--- src/rtl/mkio_transmitter.sv ---
// MIL-STD-1553 word transmitter: 3-bit-time sync, 16 data bits MSB-first and odd parity,
// Manchester II encoded with a one-word holding register. Optional fail-safe: MKIO_TX_FAILSAFE_EN.
module mkio_transmitter #(
    parameter int unsigned HALF_BIT  = 8,
    parameter int unsigned MAX_WORDS = 33
) (
    input  logic        clk,
    input  logic        reset,
    input  logic        tx_ready,
    input  logic [15:0] tx_data,
    input  logic        tx_cd,
    output logic        tx_busy,
    output logic        tx_done,
    output logic        tx_ovf,
    output logic        tx_fail,
    output logic        tx_p,
    output logic        tx_n
);

    typedef enum logic [0:0] {StIdle, StSend} state_e;

    localparam logic [7:0] HcntLast = 8'(HALF_BIT - 1);
    localparam logic [5:0] HbLast   = 6'd39;

    state_e      state;
    logic [16:0] shift_word;
    logic [16:0] hold_word;
    logic        hold_full;
    logic [5:0]  hb;
    logic [7:0]  hcnt;
    logic        fail;

    logic [16:0] new_word;
    logic        half_end;
    logic        limit_hit;
    logic        next_lvl;
    logic        new_lvl0;
    logic        hold_lvl0;

    // Line level for half-bit h of word w = {cd, data}; a 1 is sent high-then-low.
    function automatic logic line_level(input logic [16:0] w, input logic [5:0] h);
        logic [5:0] d;
        logic [3:0] idx;
        logic       b;
        d   = h - 6'd6;
        idx = 4'd15 - d[4:1];
        if (h < 6'd3) begin
            b = ~w[16];
        end else if (h < 6'd6) begin
            b = w[16];
        end else if (h < 6'd38) begin
            b = h[0] ? ~w[idx] : w[idx];
        end else begin
            b = h[0] ? ^w[15:0] : ~^w[15:0];
        end
        return b;
    endfunction

    assign new_word  = {tx_cd, tx_data};
    assign half_end  = (hcnt == HcntLast);
    assign next_lvl  = line_level(shift_word, hb + 6'd1);
    assign new_lvl0  = line_level(new_word, 6'd0);
    assign hold_lvl0 = line_level(hold_word, 6'd0);

`ifdef MKIO_TX_FAILSAFE_EN
    localparam int unsigned CntW = $clog2(MAX_WORDS + 1);
    logic [CntW-1:0] word_cnt;
    assign limit_hit = (word_cnt == CntW'(MAX_WORDS));
`else
    assign limit_hit = 1'b0;
`endif

    always_ff @(posedge clk) begin
        if (reset) begin
            state      <= StIdle;
            shift_word <= '0;
            hold_word  <= '0;
            hold_full  <= 1'b0;
            hb         <= '0;
            hcnt       <= '0;
            tx_p       <= 1'b0;
            tx_n       <= 1'b0;
            tx_done    <= 1'b0;
            tx_ovf     <= 1'b0;
            fail       <= 1'b0;
`ifdef MKIO_TX_FAILSAFE_EN
            word_cnt   <= '0;
`endif
        end else begin
            tx_done <= 1'b0;
            tx_ovf  <= 1'b0;
            unique case (state)
                StIdle: begin
                    tx_p <= 1'b0;
                    tx_n <= 1'b0;
`ifdef MKIO_TX_FAILSAFE_EN
                    word_cnt <= '0;
`endif
                    if (tx_ready) begin
                        if (fail) begin
                            tx_ovf <= 1'b1;
                        end else begin
                            state      <= StSend;
                            shift_word <= new_word;
                            hb         <= '0;
                            hcnt       <= '0;
                            tx_p       <= new_lvl0;
                            tx_n       <= ~new_lvl0;
`ifdef MKIO_TX_FAILSAFE_EN
                            word_cnt   <= CntW'(1);
`endif
                        end
                    end
                end
                StSend: begin
                    hcnt <= half_end ? 8'd0 : hcnt + 8'd1;
                    if (half_end && hb == HbLast) begin
                        tx_done <= 1'b1;
                        hb      <= '0;
                        if ((hold_full || tx_ready) && limit_hit) begin
                            // Fail-safe trip: drop everything and latch the fault.
                            state     <= StIdle;
                            hold_full <= 1'b0;
                            fail      <= 1'b1;
                            tx_p      <= 1'b0;
                            tx_n      <= 1'b0;
                            tx_ovf    <= tx_ready;
                        end else if (hold_full) begin
                            shift_word <= hold_word;
                            tx_p       <= hold_lvl0;
                            tx_n       <= ~hold_lvl0;
                            hold_full  <= tx_ready;
                            if (tx_ready) begin
                                hold_word <= new_word;
                            end
`ifdef MKIO_TX_FAILSAFE_EN
                            word_cnt <= word_cnt + 1'b1;
`endif
                        end else if (tx_ready) begin
                            // Strobe on the final clock chains straight on with no gap.
                            shift_word <= new_word;
                            tx_p       <= new_lvl0;
                            tx_n       <= ~new_lvl0;
`ifdef MKIO_TX_FAILSAFE_EN
                            word_cnt <= word_cnt + 1'b1;
`endif
                        end else begin
                            state <= StIdle;
                            tx_p  <= 1'b0;
                            tx_n  <= 1'b0;
                        end
                    end else begin
                        if (half_end) begin
                            hb   <= hb + 6'd1;
                            tx_p <= next_lvl;
                            tx_n <= ~next_lvl;
                        end
                        if (tx_ready) begin
                            if (hold_full) begin
                                tx_ovf <= 1'b1;
                            end else begin
                                hold_word <= new_word;
                                hold_full <= 1'b1;
                            end
                        end
                    end
                end
                default: state <= StIdle;
            endcase
        end
    end

    assign tx_busy = (state == StSend) | hold_full;
    assign tx_fail = fail;

endmodule

--- config.mk ---
export PLATFORM = asap7
export DESIGN_NAME = mkio_transmitter
export DESIGN_NICKNAME = d
export VERILOG_FILES = /design/src/rtl/mkio_transmitter.sv
export SDC_FILE = /design/constraint.sdc
export NUM_CORES = 1
export LEC_CHECK = 0
export BUFFER_PORTS_ARGS = -buffer_cell BUFx2_ASAP7_75t_R
export CORE_MARGIN = 1.2
export CORE_UTILIZATION = 40
export CORNER = TC
export CTS_CLUSTER_SIZE = 10
export DETAILED_ROUTE_END_ITERATION = 7
export PLACE_DENSITY = 0.62
export SETUP_SLACK_MARGIN = 50.0
export SYNTH_ARGS = -nofsm -noshare
export SYNTH_HDL_FRONTEND = slang
export SYNTH_SLANG_ARGS = --single-unit
export TNS_END_PERCENT = 5
--- constraint.sdc ---
# times in ps, capacitances in fF
create_clock -name clk -period 750 [get_ports clk]
set_clock_uncertainty 10 [all_clocks]
set_input_delay 112.5 -clock clk [delete_from_list [all_inputs] [get_ports clk]]
set_output_delay 112.5 -clock clk [all_outputs]
set_load 1 [all_outputs]
==> flow_metrics.tcl, run 1 <==
set metrics [dict create \
    outcome "finished clean" \
    worst_path_dominant_cell_family "buffers and inverters" \
    report.final.setup_viol 0 \
    ys_types 38 \
    all_layer_gr_usage 0.0570 \
    routed-wl-m3_um 391 \
    number_of_antenna_diodes 0 \
    fraction_of_final_layout_cells_with_drive_strength_greater_than_1 0.345 \
    drt_drc_violations_left 0 \
    async_reset_ff_frac 0 \
    cts_resized 0 \
    postRouteAntennaNets 0 \
    setup.worst_path.class "register to register" \
    detail_route.iter0.violations 125 \
    finalCritPeriodShare 0.628 \
    synthCells 380 \
    path_clk_slew_ps 30 \
    mostFrequentLayoutCells "DFFHQNx1 (54), NAND2x1 (47), OA211x2 (38)" \
    total_negative_slack_for_setup_checks_ps 0 \
    critical_path_top_delay_cell "DFFHQNx1" \
    timing.critical_path.to_type "register" \
    htreeDepth 2 \
    cts_post_setup_buffers_inserted 0 \
    fmaxAchievable_ghz 2.12 \
    most_frequent_cell_on_the_critical_path "INVx1" \
    dieArea_um2 181 \
    number_of_synthesized_register_bits 54 \
    cp_data_required_time_ps 788 \
    die_height_um 13.5 \
    ys_seq_area_frac 0.322 \
    clockRootBuffer "BUFx4" \
    ir_drop_uv 1690 \
    clock_sink_count 54 \
    worst_pin_slew_ps 178 \
    worst_skew_pair.late_latency_ps 59 \
    vias_after_detailed_routing 3300 \
    reg2reg_to "hold_word[3]" \
    multiInputGateArea_um2 29.2 \
    initial_utilization 0.411 \
    tritoncts_clock_tree "done" \
    fp-row-count 40 \
    grt_overflow_total 0 \
    worst_hold_path_type "register to register" \
    drt-wirelength-per-cell_um 1.79 \
    cts_buffers 5 \
    startpoint "hb[0]" \
    synth-adder-area-share 0 \
    critical_path_peak_fanout 34 \
    crit_arrival_ps 508 \
    crit_path_max_incr_delay_ps 124 \
    max-cap-violations 0 \
    hold_violations 0 \
    clk_path_buf_depth 2 \
    grt_setup_unrepaired "no" \
    number_of_logic_stages_on_the_critical_path_including_buffering 9 \
    timing_max_transition_violations_final 0 \
    boundaryPins 26 \
    drtPass1Iterations 2 \
    grt_first_pass_wirelength_mm 1.38 \
    rr_startpoint "hb[0]" \
    port_buffers 24 \
    routed_wl_um 836 \
    postSynthNetCount 400 \
    wl_m4_um 45 \
    startpoint_type "register" \
    avgViaCountPerCell 7.08 \
    r2r.worst_path.cells 9 \
    syn2layout_area_growth_pct 5.45 \
    simple_gate_portion_of_the_synthesized_area 0.242 \
    yosys_most_used_dff "DFFHQNx1" \
    grt_start_max_net_pins 37 \
    synth_comb_area_leader "compound AO/OA/AOI/OAI gates" \
    core_box_area_um2 119 \
    ys_warn_count 1 \
    crit_buf_inv 3 \
    setup.reg_to_reg.worst_slack_ps 279 \
    power.leakage_nw 42.9 \
    die_width_um 13.5 \
    cts_hold_buf 0 \
    synthesis.area_per_instance_um2 0.129 \
    max-slew-margin-rel 0.444 \
    gp_congestion 0.559 \
    xor_xnor_share_of_the_synthesized_area 0.0757 \
    nFillCells 594 \
    first_global_vias 3064 \
    place.detailed.hpwl_um 599 \
    syn_area_um2 48.9 \
    power_w 0.000196 \
    pwr_density_cell_mw_per_mm2 3790 \
    final_nets 405 \
    mostFrequentLayoutCell "DFFHQNx1" \
    register_area_um2 15.7 \
    critical_path.endpoint "hold_word[3]" \
    cp_cell_instances "INVx1 > AND5x1 > INVx1 > NOR2x2 > XNOR2x1 > OR3x1 > BUFx3 > NAND2x1 > OA211x2" \
    final_period_minus_worst_setup_slack_ps 471 \
    route.layer.m2.wl_um 372 \
    synth_compound_area_frac 0.279 \
]
-- per-layer routing --
layer,vias to the layer above,global-route usage,share of wire
M3,123,0.109,0.47
M2,1821,0.136,0.44
M1,1338,-,-
M7,-,0,0
M6,0,0,0
M4,18,0.0156,0.054
M5,0,0.0174,0.031
-- per-stage QoR --
stage / worst slack, ps / hold slack (ps) / cell area, um2 / std cells / utilization
after floorplan: 393 / 51.0 / 48.9 / 380 / -
after global placement: 295 / 54.5 / 50.6 / 458 / 0.425
after detailed placement: 289 / 54.9 / 50.6 / 458 / 0.425
after CTS: 288 / 54.6 / 51.6 / 466 / 0.434
after global routing: 261 / 56.6 / 51.6 / 466 / 0.434
final: 279 / 53.6 / 51.6 / 466 / 0.434
-- state kept, by name, summed over array words and instances, names as in the netlist --
name and cells:
hold_word 17, shift_word 17, hcnt 8, hb 6, hold_full 1, state 1
tx_done 1, tx_n 1, tx_ovf 1, tx_p 1
-- cell type report --
cell class / count / share of cell area
tap: 80 / 0.0452
multi-input combinational: 265 / 0.566
clock inverter: 1 / 0.00141
sequential: 54 / 0.305
tie: 1 / 0.000848
inverter: 33 / 0.0280
timing repair buffer: 25 / 0.0356
clock buffer: 7 / 0.0178
-- worst register-to-register path: stages, from the launching register on --
cell      delay [ps]
DFFHQNx1         124
INVx1             70
AND5x1            46
INVx1             17
NOR2x2            23
XNOR2x1           26
OR3x1             30
BUFx3             43
NAND2x1           41
OA211x2           30
-- power breakdown --
group	internal [W]	leakage, nW	switching, W	total [W]
Clock	0.0000239	1.29	0.0000275	0.0000514
Sequential	0.0000912	12.1	0.00000560	0.0000969
Combinational	0.0000265	29.5	0.0000207	0.0000473
-- cells in the mapped netlist, types with 5 or more instances --
| library cell | number | share of area |
|---|---|---|
| OR4x1 | 5 | 0.010 |
| AOI21x1 | 8 | 0.019 |
| BUFx2 | 17 | 0.025 |
| AND3x1 | 11 | 0.020 |
| INVx1 | 33 | 0.029 |
| BUFx3 | 5 | 0.0089 |
| NOR2x1 | 18 | 0.032 |
| OA21x2 | 12 | 0.025 |
| NAND2x1 | 47 | 0.084 |
| DFFHQNx1 | 54 | 0.32 |
| AOI211x1 | 17 | 0.061 |
| XNOR2x2 | 19 | 0.062 |
| OR3x1 | 17 | 0.030 |
| AO21x1 | 22 | 0.039 |
| AND2x2 | 11 | 0.020 |
| OA211x2 | 38 | 0.091 |
| OR2x2 | 7 | 0.013 |
-- logic make-up (layout without fill, tap and decap cells) --
family,count (synthesis),count (layout)
xor+xnor,23,23
compound gates,113,113
flops,54,54
other cells,1,1
simple gates,129,129
buf+inv,60,66
-- worst min-delay path by stage --
stage	startpoint	endpoint	slack (ps)	cells past startpoint
floorplan	shift_word[13]	shift_word[13]	51	1
global placement	shift_word[15]	shift_word[15]	54	1
detailed placement	shift_word[15]	shift_word[15]	55	1
CTS	shift_word[15]	shift_word[15]	55	1
global route	shift_word[15]	shift_word[15]	57	1
finish	shift_word[15]	shift_word[15]	54	1
Power figures use the tool's default switching activity.
==> run 2, diff against run 1 <==
==> constraint.sdc (replaced) <==
# times in ps, capacitances in fF
create_clock -name clk -period 460 [get_ports clk]
set_clock_uncertainty 10 [all_clocks]
set_input_delay 69 -clock clk [delete_from_list [all_inputs] [get_ports clk]]
set_output_delay 69 -clock clk [all_outputs]
set_load 1 [all_outputs]
==> flow_metrics.tcl, run 2 (synthesis gave the netlist of run 1 again) <==
set metrics [dict create \
    outcome "finished clean" \
    hold_violations 0 \
    worst_pin_slew_ps 167 \
    startpoint_type "register" \
    die_width_um 13.5 \
    clk_path_buf_depth 2 \
    critical_path_peak_fanout 34 \
    place.detailed.hpwl_um 627 \
    crit_arrival_ps 437 \
    max-cap-violations 0 \
    detail_route.iter0.violations 71 \
    htreeDepth 2 \
    syn2layout_area_growth_pct 6.82 \
    fraction_of_the_core_area_covered_by_cells_at_the_end_of_the_flow 0.439 \
    total_negative_slack_for_setup_checks_ps 0 \
    report.final.setup_viol 0 \
    boundaryPins 26 \
    clock_sink_count 54 \
    nFillCells 591 \
    setup.reg_to_reg.worst_slack_ps 62 \
    mostFrequentLayoutCell "DFFHQNx1" \
    gp_congestion 0.568 \
    number_of_antenna_diodes 0 \
    final_area_um2 52.3 \
    pwr_density_cell_mw_per_mm2 5910 \
    place_worst_setup_slack_ps 62.7 \
    dieArea_um2 181 \
    clockRootBuffer "BUFx4" \
    max-slew-margin-rel 0.479 \
    timing_max_transition_violations_final 0 \
    port_buffers 24 \
    reg2reg_to "hold_word[5]" \
    die_height_um 13.5 \
    first_global_vias 3092 \
    final_period_minus_worst_setup_slack_ps 398 \
    timing.final.ws_setup_ps 62.3 \
    wl_m4_um 70 \
    vias_after_detailed_routing 3363 \
    grt_setup_unrepaired "no" \
    cp_data_required_time_ps 499 \
    worst_hold_path_type "input pin to register" \
    drt-wirelength-per-cell_um 1.82 \
    all_layer_gr_usage 0.0590 \
    routed-wl-m3_um 385 \
    postRouteAntennaNets 0 \
    fmaxAchievable_ghz 2.51 \
    path_clk_slew_ps 33 \
    mostFrequentLayoutCells "DFFHQNx1 (51), NAND2x1 (47), OA211x2 (38)" \
    finalCritPeriodShare 0.865 \
    route.layer.m2.wl_um 378 \
    whs_path_depth 2 \
    rr_startpoint "hcnt[3]" \
    avgViaCountPerCell 7.11 \
    fraction_of_final_layout_cells_with_drive_strength_greater_than_1 0.364 \
    final_nets 412 \
    routed_wl_um 859 \
    grt_overflow_total 0 \
    layout_top_registers "hold_word: 17 flops, shift_word: 17 flops, hcnt: 8 flops" \
    timing.critical_path.to_type "register" \
    cts_buffers 5 \
    worst_hold_start "tx_data[0]" \
    grt_first_pass_wirelength_mm 1.43 \
    post_dp_cell_area_um2 51.2 \
    worst_skew_pair.late_latency_ps 61 \
    drt_drc_violations_left 0 \
    power_w 0.000309 \
    drtPass1Iterations 4 \
    setup.worst_path.class "register to register" \
    hold-path-endpoint "hold_word[0]" \
    ir_drop_uv 1980 \
    r2r.worst_path.cells 9 \
    grt_start_max_net_pins 37 \
    cts_post_setup_buffers_inserted 0 \
    power.leakage_nw 43.8 \
    tritoncts_clock_tree "done" \
    fp-row-count 40 \
    core_box_area_um2 119 \
    initial_utilization 0.411 \
]
[run 2: changes by cell type in the layout (fill, tap and decap cells not counted)]
cell          previous run  this run
BUFx10                   2         0
DFFHQNx1                54        51
INVx5                    0         1
DFFHQNx2                 0         3
BUFx3                    1         8
CKINVDCx5p33             0         1
[run 2: power by group]
group	total [W]	internal [W]	switching, W	leakage, nW
logic	0.0000780	0.0000437	0.0000343	30.7
clock network	0.0000736	0.0000239	0.0000497	0.944
registers	0.000157	0.000149	0.00000838	12.2
[run 2: how the worst max path moves through the flow]
stage	startpoint	end	slack [ps]	cells past startpoint
floorplan	hcnt[3]	hold_word[13]	103	10
global placement	hcnt[3]	hold_word[5]	66	9
detailed placement	hcnt[3]	hold_word[4]	63	9
CTS	hcnt[3]	hold_word[4]	61	9
global route	hcnt[3]	hold_word[6]	51	9
finish	hcnt[3]	hold_word[5]	62	9
[run 2: layout make-up]
type / count / area [um2] / area share
Clock buffer: 5 / 0.510 / 0.00976
Clock inverter: 3 / 0.496 / 0.00948
Sequential cell: 54 / 15.8 / 0.302
Inverter: 33 / 1.44 / 0.0276
Multi-Input combinational cell: 265 / 29.2 / 0.559
Tie cell: 1 / 0.0437 / 0.000837
Tap cell: 80 / 2.33 / 0.0446
Timing Repair Buffer: 32 / 2.45 / 0.0469
[run 2: repair_timing]
| item | in CTS | in global routing |
|---|---|---|
| hold buffers | 0 | 0 |
| setup endpoints to repair | 0 | 14 |
| gates resized for setup | 0 | 3 |
[run 2: layer usage]
layer,global-route usage,vias up,share of wire
M6,0,0,0
M4,0.0158,18,0.081
M3,0.109,164,0.45
M5,0.0174,0,0.028
M1,-,1353,-
M7,0,-,0
M2,0.147,1828,0.44
[run 2: through the flow]
step,cells,hold WS (ps)
after global routing,473,23.3
after global placement,465,54.6
after CTS,473,25.0
after floorplan,380,51.0
after detailed placement,465,55.0
final,473,26.2
[run 2: worst max-delay path: stages, from the launching register on]
cell      delay (ps)
DFFHQNx2          75
AND5x1            43
INVx1             10
OR4x2             60
NOR2x2            29
XNOR2x1           13
OR3x1             30
BUFx3             44
NAND2x1           23
OA211x2           30
